[config.mk]
export PLATFORM = ihp-sg13g2
export DESIGN_NAME = rgb_filter_indicator_flat
export DESIGN_NICKNAME = d
export VERILOG_FILES = /design/src/rtl/rgb_filter_indicator_if.sv /design/src/rtl/rgb_filter_indicator.sv /design/src/flat_wrapper.sv
export SDC_FILE = /design/constraint.sdc
export NUM_CORES = 1
export LEC_CHECK = 0
export BUFFER_PORTS_ARGS = -buffer_cell sg13g2_buf_2
export CORE_AREA = 22 22 164 111
export CTS_BUF_LIST = sg13g2_buf_2 sg13g2_buf_4 sg13g2_buf_8
export CTS_CLUSTER_DIAMETER = 150
export DETAILED_ROUTE_END_ITERATION = 12
export DIE_AREA = 0 0 186 133
export GPL_TIMING_DRIVEN = 0
export PLACE_DENSITY_LB_ADDON = 0.1
export SYNTH_ARGS = -nofsm -noshare
export SYNTH_HDL_FRONTEND = slang
export SYNTH_SLANG_ARGS = --single-unit
[constraint.sdc]
create_clock -name clk -period 3 [get_ports clk]
set_input_delay 0.6 -clock clk [delete_from_list [all_inputs] [get_ports clk]]
set_output_delay 0.6 -clock clk [all_outputs]
set_load 0.05 [all_outputs]
[src/rtl/rgb_filter_indicator_if.sv]
// Switch/brightness inputs and LED/status outputs of the filter-select RGB indicator.
// The board-side driver uses master; the indicator itself uses slave.
interface rgb_filter_indicator_if #(
   parameter int NUM_FILTERS = 5,
   parameter int PWM_BITS    = 8
);
   localparam int IDX_W = (NUM_FILTERS > 1) ? $clog2(NUM_FILTERS) : 1;

   logic [NUM_FILTERS-1:0] sw;
   logic [PWM_BITS-1:0]    brightness;
   logic [2:0]             color;
   logic [IDX_W-1:0]       filter_idx;
   logic                   valid;
   logic                   error;

   modport master (
      output sw, brightness,
      input  color, filter_idx, valid, error
   );

   modport slave (
      input  sw, brightness,
      output color, filter_idx, valid, error
   );
endinterface

[src/rtl/rgb_filter_indicator.sv]
// Debounced one-hot filter-select decoder driving an active-low RGB LED, with
// PWM dimming and a blinking red indication for multi-hot selections.
module rgb_filter_indicator #(
   parameter int NUM_FILTERS   = 5,
   parameter int STABLE_CYCLES = 16,
   parameter int PWM_BITS      = 8,
   parameter int BLINK_CYCLES  = 25000000
) (
   input  logic                  clk,
   input  logic                  reset,
   rgb_filter_indicator_if.slave bus
);
   localparam int IDX_W   = (NUM_FILTERS > 1) ? $clog2(NUM_FILTERS) : 1;
   localparam int STAB_W  = $clog2(STABLE_CYCLES + 1);
   localparam int BLINK_W = (BLINK_CYCLES > 1) ? $clog2(BLINK_CYCLES) : 1;
   localparam logic [PWM_BITS-1:0] PWM_MAX = '1;
   localparam logic [2:0] LED_OFF = 3'b111;
   localparam logic [2:0] LED_RED = 3'b011;

   typedef enum logic [1:0] {MODE_OFF, MODE_SHOW, MODE_ERROR} mode_t;

   logic [NUM_FILTERS-1:0] sw_q_reg, sw_q_next;
   logic [STAB_W-1:0]      stab_cnt_reg, stab_cnt_next;
   logic [NUM_FILTERS-1:0] accepted_reg, accepted_next;
   logic [PWM_BITS-1:0]    pwm_cnt_reg, pwm_cnt_next;
   logic [PWM_BITS-1:0]    bright_q_reg, bright_q_next;
   logic [BLINK_W-1:0]     blink_cnt_reg, blink_cnt_next;
   logic                   blink_on_reg, blink_on_next;
   logic [2:0]             color_reg, color_next;
   logic [IDX_W-1:0]       filter_idx_reg, filter_idx_next;
   logic                   valid_reg, valid_next;
   logic                   error_reg, error_next;

   mode_t                  mode;
   logic [IDX_W-1:0]       sel_idx;
   logic [2:0]             base_color;
   logic [1:0]             hits;
   logic                   pwm_on;
   logic [2:0]             base_lut [NUM_FILTERS];

   // Colour wheel repeats every six filters.
   for (genvar gi = 0; gi < NUM_FILTERS; gi++) begin : g_lut
      localparam int M = gi % 6;
      assign base_lut[gi] = (M == 0) ? 3'b001 :
                            (M == 1) ? 3'b100 :
                            (M == 2) ? 3'b010 :
                            (M == 3) ? 3'b110 :
                            (M == 4) ? 3'b101 : 3'b000;
   end

   always_comb begin
      hits       = 2'd0;
      sel_idx    = '0;
      base_color = LED_OFF;
      for (int i = 0; i < NUM_FILTERS; i++) begin
         if (accepted_reg[i]) begin
            if (hits != 2'd2) hits = hits + 2'd1;
            sel_idx    = IDX_W'(i);
            base_color = base_lut[i];
         end
      end
      case (hits)
         2'd0:    mode = MODE_OFF;
         2'd1:    mode = MODE_SHOW;
         default: mode = MODE_ERROR;
      endcase
   end

   assign pwm_on = (bright_q_reg == PWM_MAX) || (pwm_cnt_reg < bright_q_reg);

   // Debounce: a switch change always restarts the count, even on the accept edge.
   always_comb begin
      sw_q_next     = sw_q_reg;
      stab_cnt_next = stab_cnt_reg;
      accepted_next = accepted_reg;
      if (bus.sw != sw_q_reg) begin
         sw_q_next     = bus.sw;
         stab_cnt_next = '0;
      end else begin
         if (stab_cnt_reg != STAB_W'(STABLE_CYCLES))
            stab_cnt_next = stab_cnt_reg + 1'b1;
         if (stab_cnt_reg == STAB_W'(STABLE_CYCLES - 1))
            accepted_next = sw_q_reg;
      end
   end

   always_comb begin
      pwm_cnt_next  = pwm_cnt_reg + 1'b1;
      bright_q_next = (pwm_cnt_reg == PWM_MAX) ? bus.brightness : bright_q_reg;
   end

   always_comb begin
      color_next      = LED_OFF;
      filter_idx_next = filter_idx_reg;
      valid_next      = 1'b0;
      error_next      = 1'b0;
      blink_cnt_next  = '0;
      blink_on_next   = 1'b1;
      case (mode)
         MODE_SHOW: begin
            filter_idx_next = sel_idx;
            valid_next      = 1'b1;
            if (pwm_on) color_next = base_color;
         end
         MODE_ERROR: begin
            error_next = 1'b1;
            if (blink_on_reg && pwm_on) color_next = LED_RED;
            if (blink_cnt_reg == BLINK_W'(BLINK_CYCLES - 1)) begin
               blink_cnt_next = '0;
               blink_on_next  = ~blink_on_reg;
            end else begin
               blink_cnt_next = blink_cnt_reg + 1'b1;
               blink_on_next  = blink_on_reg;
            end
         end
         default: ;
      endcase
   end

   always_ff @(posedge clk) begin
      if (reset) begin
         sw_q_reg       <= '0;
         stab_cnt_reg   <= '0;
         accepted_reg   <= '0;
         pwm_cnt_reg    <= '0;
         bright_q_reg   <= '1;
         blink_cnt_reg  <= '0;
         blink_on_reg   <= 1'b1;
         color_reg      <= LED_OFF;
         filter_idx_reg <= '0;
         valid_reg      <= 1'b0;
         error_reg      <= 1'b0;
      end else begin
         sw_q_reg       <= sw_q_next;
         stab_cnt_reg   <= stab_cnt_next;
         accepted_reg   <= accepted_next;
         pwm_cnt_reg    <= pwm_cnt_next;
         bright_q_reg   <= bright_q_next;
         blink_cnt_reg  <= blink_cnt_next;
         blink_on_reg   <= blink_on_next;
         color_reg      <= color_next;
         filter_idx_reg <= filter_idx_next;
         valid_reg      <= valid_next;
         error_reg      <= error_next;
      end
   end

   assign bus.color      = color_reg;
   assign bus.filter_idx = filter_idx_reg;
   assign bus.valid      = valid_reg;
   assign bus.error      = error_reg;
endmodule

[src/flat_wrapper.sv]
// flat-port wrapper written by rule: the top's interface ports become plain ports
module rgb_filter_indicator_flat 
#(
   parameter int NUM_FILTERS   = 5,
   parameter int STABLE_CYCLES = 16,
   parameter int PWM_BITS      = 8,
   parameter int BLINK_CYCLES  = 25000000
)
  (clk, reset, bus_sw, bus_brightness, bus_color, bus_filter_idx, bus_valid, bus_error);
  rgb_filter_indicator_if #(.NUM_FILTERS(NUM_FILTERS), .PWM_BITS(PWM_BITS)) bus_i ();
  input  logic clk;
  input  logic reset;
  input wire logic [$bits(bus_i.sw)-1:0] bus_sw;
  input wire logic [$bits(bus_i.brightness)-1:0] bus_brightness;
  output wire logic [$bits(bus_i.color)-1:0] bus_color;
  output wire logic [$bits(bus_i.filter_idx)-1:0] bus_filter_idx;
  output wire logic [$bits(bus_i.valid)-1:0] bus_valid;
  output wire logic [$bits(bus_i.error)-1:0] bus_error;
  assign bus_i.sw = bus_sw;
  assign bus_i.brightness = bus_brightness;
  assign bus_color = bus_i.color;
  assign bus_filter_idx = bus_i.filter_idx;
  assign bus_valid = bus_i.valid;
  assign bus_error = bus_i.error;
  rgb_filter_indicator #(.NUM_FILTERS(NUM_FILTERS), .STABLE_CYCLES(STABLE_CYCLES), .PWM_BITS(PWM_BITS), .BLINK_CYCLES(BLINK_CYCLES)) u_core (.clk(clk), .reset(reset), .bus(bus_i));
endmodule
* Yosys cells after proc, flatten, opt, wreduce, memory -nomap -nowiden
Cells that the tools add are included.
Operators by class: mux-type cells 24, reduce and logical (&&, ||, !) cells 7, magnitude comparators 1, $add $sub $neg 7, bitwise logic cells 3, eq/ne operators 13
Operators with widths (number):
- 25-bit by 1-bit adder with 25-bit output, second input constant | 1
- 25-bit == test, second input constant | 1
- 3-bit 2-to-1 mux | 8
- 2-bit 2-to-1 mux | 10
- 8-bit == test, second input constant | 2
- 8-bit by 1-bit adder with 8-bit output, second input constant | 1
- 8-bit less-than comparator | 1
- 2-bit by 1-bit adder with 2-bit output, second input constant | 3
- 2-bit != test, second input constant | 3
- 3-bit case mux with 2 select lines | 1
- 5-bit by 1-bit adder with 5-bit output, second input constant | 1
- 5-bit by 4-bit == test with 1-bit output, second input constant | 1
- 5-bit != test | 1
- 5-bit != test, second input constant | 1
- 2-bit by 1-bit == test with 1-bit output, second input constant | 2
- 1-bit 2-to-1 mux | 4
- 2-bit case mux with 2 select lines | 1
- 2-bit OR reduction | 2
- 1-bit inverter | 3
- 3-bit OR reduction | 1
- 1-bit by 1-bit adder with 2-bit output, second input constant | 1
- 2-bit == test, second input constant | 1
- 2-bit logical NOT | 1
- 1-bit by 2-bit != test with 1-bit output, second input constant | 1
- other kinds (3) | 3
Storage, ports and cells: input port bits 15, output and inout port bits 8, logic and storage cells 66, flip-flop bits (word level) 65

* Longest topological paths before layout
Gate-level depths: netlist (run 1).
word-level depth 18, mapped depth 10, depth with buffers taken out 6

* Worst setup path after synthesis (run 1)
Ideal clock, no wire load.
path kind input -> register, from input port reset, to register u_core.blink_cnt_reg[9], data arrival time 1.345 ns, cell stages on the path 8, required time 2.879 ns, setup time 0.121 ns, path buffers 4, path slack 1.533 ns, cell sequence buf_1 > inv_1 > nand3_1 > buf_2 > or2_1 > buf_2 > buf_8 > nor2_1
On the way: cells in the longest elaborated chain, start to end 1
RTL lines:
- start, declared | line flat_wrapper.sv:12 | input logic reset;
- 3-bit OR reduction (no source line)
- end signal, assigned | line rgb_filter_indicator.sv:139 | blink_cnt_reg <= blink_cnt_next;
- end, declared | line rgb_filter_indicator.sv:27 | logic [BLINK_W-1:0] blink_cnt_reg, blink_cnt_next;
Every way passes these cells. A chain may end at the register's enable or synchronous reset.

* Worst setup path in the final report (run 1)
from input port reset, to register u_core.blink_cnt_reg[11]
Same word-level chain as after synthesis.

==> results of run 1 <==
logic make-up after synthesis:
| family | count (synthesis) |
|---|---|
| AOI/OAI and AO/OA | 34 |
| xor gates and xnor gates | 44 |
| buffers and inverters | 26 |
| DFF | 65 |
| muxes | 6 |
| other | 1 |
| and+or+nand+nor | 161 |
stage by stage:
step / total power (W) / setup WS, ps
2_1_floorplan: 0.00119 / 1530
3_3_place_gp: 0.00120 / 1310
3_5_place_dp: 0.00120 / 1060
4_1_cts: 0.00190 / 1300
5_1_grt: 0.00194 / 1190
6_report: 0.00189 / 1310
routing by layer:
metal | GRT usage [%] | vias up | part of all wire [%]
Metal3 | 10.5 | 19 | 53
Metal1 | - | 1362 | -
Metal4 | 0.0368 | 2 | 0.62
Metal5 | 0 | - | 0.032
Metal2 | 11.7 | 1056 | 46
worst paths after layout:
kind / from / to / slack [ps] / cells after the start
min: u_core.blink_cnt_reg[0]$_SDFF_PP0_ / u_core.blink_cnt_reg[0]$_SDFF_PP0_ / 310 / 1
min reg2reg: u_core.blink_cnt_reg[0]$_SDFF_PP0_ / u_core.blink_cnt_reg[0]$_SDFF_PP0_ / 310 / 1
max: reset / u_core.blink_cnt_reg[11]$_SDFF_PP0_ / 1310 / 10
max reg2reg: u_core.blink_cnt_reg[0]$_SDFF_PP0_ / u_core.blink_cnt_reg[11]$_SDFF_PP0_ / 1440 / 8
power groups by stage:
| stage | Combinational, W | Clock [W] | Sequential [W] |
|---|---|---|---|
| finish | 0.0000323 | 0.000695 | 0.00116 |
| global route | 0.0000374 | 0.000743 | 0.00116 |
| CTS | 0.0000314 | 0.000710 | 0.00116 |
| detailed placement | 0.0000310 | 0 | 0.00117 |
| global placement | 0.0000295 | 0 | 0.00117 |
| floorplan | 0.0000208 | 0 | 0.00117 |
area by class of cell:
type	instances	area share [%]
buffer	13	2.16
clock buffer	17	5.61
clock inverter	15	1.14
inverter	13	0.990
multi-input combinational	245	35.3
sequential	65	44.6
tie	65	6.60
timing repair buffer	30	3.58
cell usage in the layout, fill, tap and decap left out:
| master | count |
|---|---|
| nand4_1 | 10 |
| inv_1 | 28 |
| nand2_2 | 1 |
| nor2_2 | 4 |
| nand3b_1 | 2 |
| buf_2 | 23 |
| tiehi | 65 |
| mux2_1 | 6 |
| or2_1 | 3 |
| xor2_1 | 27 |
| nor4_1 | 5 |
| nor2_1 | 42 |
| nand2b_1 | 6 |
| dfrbpq_1 | 65 |
| and4_2 | 2 |
| a21o_1 | 2 |
| and2_1 | 10 |
| and3_1 | 4 |
| nor3_1 | 5 |
| nor2b_1 | 9 |
| nand2_1 | 30 |
| and3_2 | 1 |
| o21ai_1 | 17 |
| xnor2_1 | 17 |
| a21oi_1 | 7 |
| a22oi_1 | 4 |
| a221oi_1 | 4 |
| nand3_1 | 22 |
| buf_4 | 1 |
| and4_1 | 5 |
| buf_1 | 16 |
| buf_8 | 20 |
==> results.yml, run 1 <==
sta:
  clock_skew_ps: 4.82
  finalCritPeriodShare_pct: 56.3
  rsz0062_at_grt: "no"
  finalCriticalPeriod_ps: 1690
  drv_slew: 0
  tns_ps: 0
  fmax_ghz: 0.592
  worst_pin_slew_ps: 264
  fanout_violations: 1
  setup_viol: 0
  holdWs_ps: 314
  final_hold_viol_count: 0
  max_slew_margin_pct: 89.5
routing:
  drc: 0
  wl_metal2_mm: 4.32
  wirelength_mm: 9.34
  drt-vias-per-instance: 5.27
  wl_metal3_mm: 4.96
  wl_per_cell_um: 20.2
  ant_nets: 0
  drt-initial-drc-count: 139
  drt-pass1-iter-count: 4
  metal4_length_um: 58
  vias: 2439
synthesis:
  netlist_instances: 337
  synth_cell_types: 32
  synth_most_common_cell: "dfrbpq_1"
  ys_seq_area_share_pct: 53.6
  yosysWarnings: 1
  synthSimpleGateAreaFrac_pct: 24.1
  synthTopCellsByCount: "65 x dfrbpq_1, 42 x nor2_1, 30 x nand2_1, 27 x xor2_1, 22 x nand3_1"
  synth.area.top_cells: "dfrbpq_1 54%, xor2_1 6.6%, nor2_1 5.1%"
  synth_comb_area_leader: "simple AND/OR/NAND/NOR gates"
  synth_top_cell_area_share_pct: 53.6
  ys.flop_type: "dfrbpq_1"
  muxShareOfSynthArea_pct: 1.83
  synth_compound_area_share_pct: 5.80
  synth_top_area_cell: "dfrbpq_1"
  synth_area_sq_um: 5940
  ys_seq_elements: 65
  synth_xor_area_share_pct: 10.7
  syn_avg_cell_area_sq_um: 17.6
layout:
  multiInputGateArea_sq_um: 2530
  regArea_sq_um: 3180
  largest_register_ffs: 25
  diodes: 0
  fillCellCount: 669
  utilization_pct: 58.0
  stdcell_count: 463
  final_area_sq_um: 7150
  nets: 465
  area_delta_synth_final_pct: 20.2
  drive_above_1_share_pct: 11.2
clocking:
  cts_tree: "built"
  clk_pin_slew_worst_paths_ps: 30
  ctsResizeCount: 0
  cts_hold_buf: 0
  clock_path_buffers: 2
  cts_setup_buffers: 0
  h-tree-depth: 4
  cts_sinks: 65
  cts-root-buf: "buf_8"
  numCtsBuffers: 17
  clk_latency_ps: 230
pwr:
  p_leak_nw: 356
  switching_share_pct: 15.5
  switching_power_w: 0.000294
  p_clk_share_pct: 36.8
  pwr-share-comb_pct: 1.7
  ir_worst_vdd_v: 0.00311
  pwr-share-seq_pct: 61.5
  intPower_w: 0.00160
  p_per_area_nw_per_um2: 264
setup_path:
  critPathTopFamily: "buffers and inverters"
  cp.arrival_ps: 1790
  endpoint_kind: "flop"
  worstSetupPathType: "in2reg"
  crit_top_cell: "buf_1"
  critPathMaxStageDelay_ps: 170
  crit_buf_inv: 7
  crit_path_max_fanout: 8
  crit_chain: "buf_1 > buf_1 > inv_1 > nand3_1 > buf_2 > or2_1 > buf_2 > buf_8 > buf_1 > nor2_1"
  startpoint_type: "primary input"
  cp_data_required_time_ps: 3100
  crit_path_top_delay_cell: "inv_1"
run:
  cap_violations: 0
grt:
  grt_max_degree: 17
  grt_util_all_layers_pct: 5.55
  overflow: 0
  grt_pass1_vias: 2614
  grt_first_pass_wirelength_mm: 15.2
  antenna_found_initial: 0
floorplan:
  tap_cells: 0
  dieArea_sq_um: 24700
  fp.dieW_um: 186
  io-pin-count: 23
  dieHeight_um: 133
  rows: 23
  core_sq_um: 12300
  start_util_pct: 48.3
run_status:
  violations: "fanout limit"
  status: "finished with violations"
place:
  postPlaceCellArea_sq_um: 6660
  io_buffers: 21
  place_hpwl_mm: 7.00
  gp_congestion: 0.487
  place_inst: 431
worst_hold_path:
  worstHoldPathType: "reg2reg"
(Power assumes the default switching activity.)
==> run 2: changes to the inputs <==
- clock period: 3 -> 1.7 ns (I/O delays scaled with it)
==> run 2 against run 1 <==
  * The flow still finishes with violations (fanout limit)
  * Via count rose by 0.74%
  * Clock power rose by 77%
  * Register-to-register slack got worse by 1300 ps
  * Die area did not move
  * Routed wire length fell by 0.18%
  * Sequential cell count did not move
  * Global-route usage did not move
  * Cell count did not move
  * Non-clock buffer count did not move
  * Critical path depth fell by 2
  * Sequential power rose by 77%
  * Largest cell class unchanged
  * Highest routed layer unchanged
==> results.yml, run 2 (same netlist as run 1, synthesis figures left out) <==
routing:
  drt-vias-per-instance: 5.31
  highest_layer: "Metal5"
  wl_per_cell_um: 20.1
  metal4_length_um: 99
  vias: 2457
  wirelength_mm: 9.33
  drt-initial-drc-count: 96
  drt-pass1-iter-count: 4
  drc: 0
  ant_nets: 0
  wl_metal3_mm: 4.95
  wl_metal2_mm: 4.27
place:
  io_buffers: 21
  postPlaceCellArea_sq_um: 6660
  place_hpwl_mm: 7.00
  gp_congestion: 0.487
  place_ws_ps: 23.8
pwr:
  p_per_area_nw_per_um2: 467
  p_leak_nw: 355
  ir_worst_vdd_v: 0.00548
setup_path:
  startpoint_type: "flop"
  worstSetupPathType: "reg2reg"
  endpoint_kind: "flop"
  cp_data_required_time_ps: 1800
  crit_buf_inv: 3
  crit_path_top_delay_cell: "nand4_1"
  crit_path_max_fanout: 8
  crit_chain: "and4_2 > nand4_1 > nor2_2 > or2_1 > buf_2 > buf_8 > buf_1 > nor2_1"
  cp.arrival_ps: 1610
  critPathMaxStageDelay_ps: 240
  rr_worst_depth: 8
  critPathTopFamily: "simple AND/OR/NAND/NOR gates"
  path_depth: 8
layout:
  nets: 465
  largest_register_ffs: 25
  diodes: 0
  mostFrequentLayoutCells: "65 x dfrbpq_1, 65 x tiehi, 41 x nor2_1, 30 x nand2_1, 28 x inv_1"
  final_area_sq_um: 7150
  drive_above_1_share_pct: 11.4
  area_delta_synth_final_pct: 20.3
clocking:
  cts-root-buf: "buf_8"
  h-tree-depth: 4
  numCtsBuffers: 17
  clk_pin_slew_worst_paths_ps: 30
  cts_hold_buf: 0
  ctsResizeCount: 0
  cts_sinks: 65
  cts_setup_buffers: 0
  cts_tree: "built"
  clk_latency_ps: 230
  clock_path_buffers: 2
sta:
  drv_slew: 0
  max_slew_margin_pct: 89.5
  finalCritPeriodShare_pct: 88.9
  worst_pin_slew_ps: 264
  rsz0062_at_grt: "no"
  clock_skew_ps: 4.82
  finalCriticalPeriod_ps: 1510
  tns_ps: 0
  fmax_ghz: 0.662
  setup_ws_ps: 188
  fanout_violations: 1
  final_hold_viol_count: 0
  setup_viol: 0
floorplan:
  fp.dieW_um: 186
  core_sq_um: 12300
  dieHeight_um: 133
  rows: 23
  io-pin-count: 23
  start_util_pct: 48.3
  dieArea_sq_um: 24700
  tap_cells: 0
run_status:
  violations: "fanout limit"
  status: "finished with violations"
grt:
  antenna_found_initial: 0
  overflow: 0
  grt_first_pass_wirelength_mm: 15.2
  grt_util_all_layers_pct: 5.55
  grt_max_degree: 17
  grt_pass1_vias: 2614
run:
  cap_violations: 0
worst_hold_path:
  holdPathStages: 2
  worstHoldPathType: "in2reg"
## run 2: cell count changes in the layout (fill, tap and decap cells not counted)
cell / change
nor2_1: -1
nor2_2: +1
## run 2: cell type report
cell class	count	area, sq um
Sequential cell	65	3180
Clock buffer	17	401
Inverter	13	70.8
Buffer	13	154
Tie cell	65	472
Fill cell	669	5160
Clock inverter	15	81.6
Timing Repair Buffer	30	256
Multi-Input combinational cell	245	2530
## run 2: path summary, 6_finish.rpt
check / to / slack (ps) / start
max: u_core.blink_cnt_reg[11]$_SDFF_PP0_ / 190 / u_core.blink_cnt_reg[0]$_SDFF_PP0_
max reg2reg: u_core.blink_cnt_reg[11]$_SDFF_PP0_ / 190 / u_core.blink_cnt_reg[0]$_SDFF_PP0_
min reg2reg: u_core.blink_cnt_reg[0]$_SDFF_PP0_ / 310 / u_core.blink_cnt_reg[0]$_SDFF_PP0_
min: u_core.pwm_cnt_reg[1]$_SDFF_PP0_ / 260 / reset
## run 2: power breakdown
part           internal, W   total, W  switching (W)
registers          0.00204    0.00205     0.00000879
clock network     0.000753    0.00123       0.000474
logic            0.0000215  0.0000567      0.0000352
total              0.00282    0.00334       0.000518
## run 2: worst reg2reg max path, stage delays in order, from the launching register on
cell      delay, ps
dfrbpq_1        220
and4_2          230
nand4_1         240
nor2_2          160
or2_1           100
buf_2           110
buf_8            90
buf_1           170
nor2_1           80
## run 2: per-stage QoR
step | util (%) | hold slack, ps | total power, W | instances
after floorplan | - | 277 | 0.00210 | 401
after global placement | 53.6 | 305 | 0.00212 | 422
after detailed placement | 54.1 | 308 | 0.00212 | 431
after CTS | 58.0 | 249 | 0.00336 | 463
after global routing | 58.1 | 245 | 0.00343 | 463
final | 58.1 | 264 | 0.00334 | 463
## run 2: per-layer routing
layer   global-route usage (%)  vias up
Metal1                       -     1359
Metal2                    11.7     1063
Metal3                    10.5       33
Metal4                  0.0368        2
Metal5                       0        -
==> run 3: changes to the inputs <==
- ABC_AREA: default -> 1
- CORE_AREA: 22 22 164 111 -> 22 22 159 108
- DIE_AREA: 0 0 186 133 -> 0 0 181 130
==> run 3 against run 2 <==
  * The flow still finishes with violations (fanout limit)
  * Design area down 2.1%
  * Synthesized cell count up 4.2%
  * Sequential power barely moved
  * Register-to-register slack worse by 110 ps
  * Die area down 4.9%
  * Critical path depth up 9
  * Non-clock buffer count grew 20
  * Core utilization rose by 3.5 points
  * Count of clock-buffer cells in the layout did not move
  * Largest cell class unchanged
  * Highest routed layer is now Metal4
  * Clock skew about the same
  * Power is 1.3% lower
==> results.yml, run 3 <==
run_status:
  status: "finished with violations"
  violations: "fanout limit"
place:
  postPlaceCellArea_sq_um: 6240
  gp_congestion: 0.479
  io_buffers: 21
  place_hpwl_mm: 6.29
routing:
  drt-pass1-iter-count: 4
  drc: 0
  wl_per_cell_um: 17.0
  drt-initial-drc-count: 112
  ant_nets: 0
  drt-vias-per-instance: 5.05
  wirelength_mm: 8.59
  vias: 2547
synthesis:
  synth_most_common_cell: "dfrbpq_1"
  ys_seq_elements: 65
  synth_top_area_cell: "dfrbpq_1"
  ys.flop_type: "dfrbpq_1"
  synth_cell_types: 26
  syn_avg_cell_area_sq_um: 15.8
  netlist_instances: 351
  synthTopCellsByCount: "65 x dfrbpq_1, 56 x inv_1, 49 x nor2_1, 35 x nand2_1, 31 x nor3_1"
  synth_top_cell_area_share_pct: 57.4
  synth_area_sq_um: 5540
  yosysWarnings: 1
  synth.area.top_cells: "dfrbpq_1 57%, nor2_1 6.4%, inv_1 5.5%"
  ys_seq_area_share_pct: 57.4
clocking:
  h-tree-depth: 4
  cts_sinks: 65
  clk_latency_ps: 330
  cts_tree: "built"
  cts_hold_buf: 0
  clock_path_buffers: 2
  clk_pin_slew_worst_paths_ps: 30
  numCtsBuffers: 17
  cts-root-buf: "buf_4"
grt:
  metal3_usage_pct: 9.08
  grt_first_pass_wirelength_mm: 14.2
  grt_pass1_vias: 2580
  metal2_usage_pct: 12.2
  use_metal4_pct: 0
  grt_util_all_layers_pct: 5.24
  antenna_found_initial: 0
  grt_max_degree: 17
  grt_busiest_layer: "Metal2"
  overflow: 0
sta:
  finalCriticalPeriod_ps: 1620
  drv_slew: 0
  rsz0062_at_grt: "yes"
  fmax_ghz: 0.616
  clock_skew_ps: 4.43
  fanout_violations: 1
  max_slew_margin_pct: 92.0
  final_hold_viol_count: 0
  worst_pin_slew_ps: 201
  setup_viol: 0
  finalCritPeriodShare_pct: 95.4
floorplan:
  start_util_pct: 48.7
  dieHeight_um: 130
  io-pin-count: 23
  rows: 22
  fp.dieW_um: 181
  dieArea_sq_um: 23500
  tap_cells: 0
  core_sq_um: 11400
pwr:
  p_per_area_nw_per_um2: 470
  ir_worst_vdd_v: 0.00763
  p_leak_nw: 305
  power.total_w: 0.00329
setup_path:
  critPathTopFamily: "buffers and inverters"
  crit_path_max_fanout: 4
  startpoint_type: "flop"
  cp.arrival_ps: 1830
  critPathMaxStageDelay_ps: 210
  cp_data_required_time_ps: 1900
  crit_path_top_delay_cell: "dfrbpq_2"
  endpoint_kind: "flop"
  crit_chain: "inv_8 > nor3_2 > nand4_1 > nor3_2 > buf_1 > buf_1 > buf_1 > buf_1 > buf_1 > buf_1 > buf_1 > buf_1 > buf_1 > buf_1 > buf_1 > nor2_2 > nor3_2"
  crit_top_cell: "buf_1"
  crit_buf_inv: 12
  worstSetupPathType: "reg2reg"
run:
  cap_violations: 0
layout:
  final_area_sq_um: 7000
  largest_register_ffs: 25
  drive_above_1_share_pct: 12.9
  nets: 506
  mostFrequentLayoutCells: "69 x inv_1, 65 x tiehi, 62 x dfrbpq_1, 46 x nor2_1, 38 x buf_1"
  area_delta_synth_final_pct: 26.3
  final_common_cell: "inv_1"
  diodes: 0
worst_hold_path:
  worstHoldPathType: "in2reg"
==> run 3: cell types whose count changed after synthesis, moves of 6 or more <==
cell     change
a21oi_1     +19
nor2_1       +7
and2_1       -9
xor2_1      -21
xnor2_1     -16
inv_1       +43
nand3_1     -10
mux2_1       -6
nor3_1      +26
==> run 3: report_power, final <==
part | switching, W | internal (W)
Combinational | 0.0000372 | 0.0000214
Clock | 0.000453 | 0.000735
Sequential | 0.00000563 | 0.00204
==> run 3: path summary, 6_finish.rpt <==
check / slack (ps) / depth (start not counted) / start / endpoint
setup / recovery: 80 / 17 / u_core.blink_cnt_reg[2]$_SDFF_PP0_ / u_core.blink_cnt_reg[9]$_SDFF_PP0_
hold reg to reg: 300 / 2 / u_core.sw_q_reg[0]$_SDFFE_PP0P_ / u_core.accepted_reg[0]$_SDFFE_PP0P_
hold / removal: 170 / 2 / bus_sw[2] / u_core.sw_q_reg[2]$_SDFFE_PP0P_
setup reg to reg: 80 / 17 / u_core.blink_cnt_reg[2]$_SDFF_PP0_ / u_core.blink_cnt_reg[9]$_SDFF_PP0_
==> run 3: kinds of logic after synthesis <==
family | synth area share [%]
buf+inv | 6.61
xor+xnor | 1.83
simple gates | 25.1
flops | 57.4
compound gates | 8.87
other cells | 0.131
==> run 3: worst register-to-register path, delay by kind of cell, from the launching register on <==
family                 cells  stage delay (ps)
buffers and inverters     12              770
flip-flops                 1              210
AND/OR/NAND/NOR            5              500
==> run 3: layer usage <==
metal / share of wire (%) / vias to the layer above / wire length [um]
Metal1: - / 1424 / -
Metal2: 51 / 1073 / 4400
Metal3: 47 / 50 / 4010
Metal4: 2.1 / 0 / 183
Metal5: 0 / - / 0
==> run 3: through the flow <==
stage	setup slack, ps	util (%)	std cells	hold WS [ps]	setup TNS (ps)
6_report	77.5	61.5	504	169	0
4_1_cts	4.96	61.0	501	152	0
3_5_place_dp	-231	54.9	442	278	-1700
5_1_grt	-45.0	61.5	504	142	-97.7
3_3_place_gp	-176	54.5	436	275	-1210
2_1_floorplan	85.2	-	415	255	0
==> run 3: final cells by class <==
type | count | area, sq um
Buffer | 6 | 43.5
Inverter | 57 | 327
Clock buffer | 17 | 392
Fill cell | 601 | 4380
Tie cell | 65 | 472
Timing Repair Buffer | 57 | 470
Sequential cell | 65 | 3190
Multi-Input combinational cell | 222 | 2020
Clock inverter | 15 | 81.6
==> run 3: what timing repair did <==
action                                  CTS  global route
setup buffers                            27             3
pin swaps                                 6             6
resized for setup                         6            11
endpoints found under the setup margin   18            26
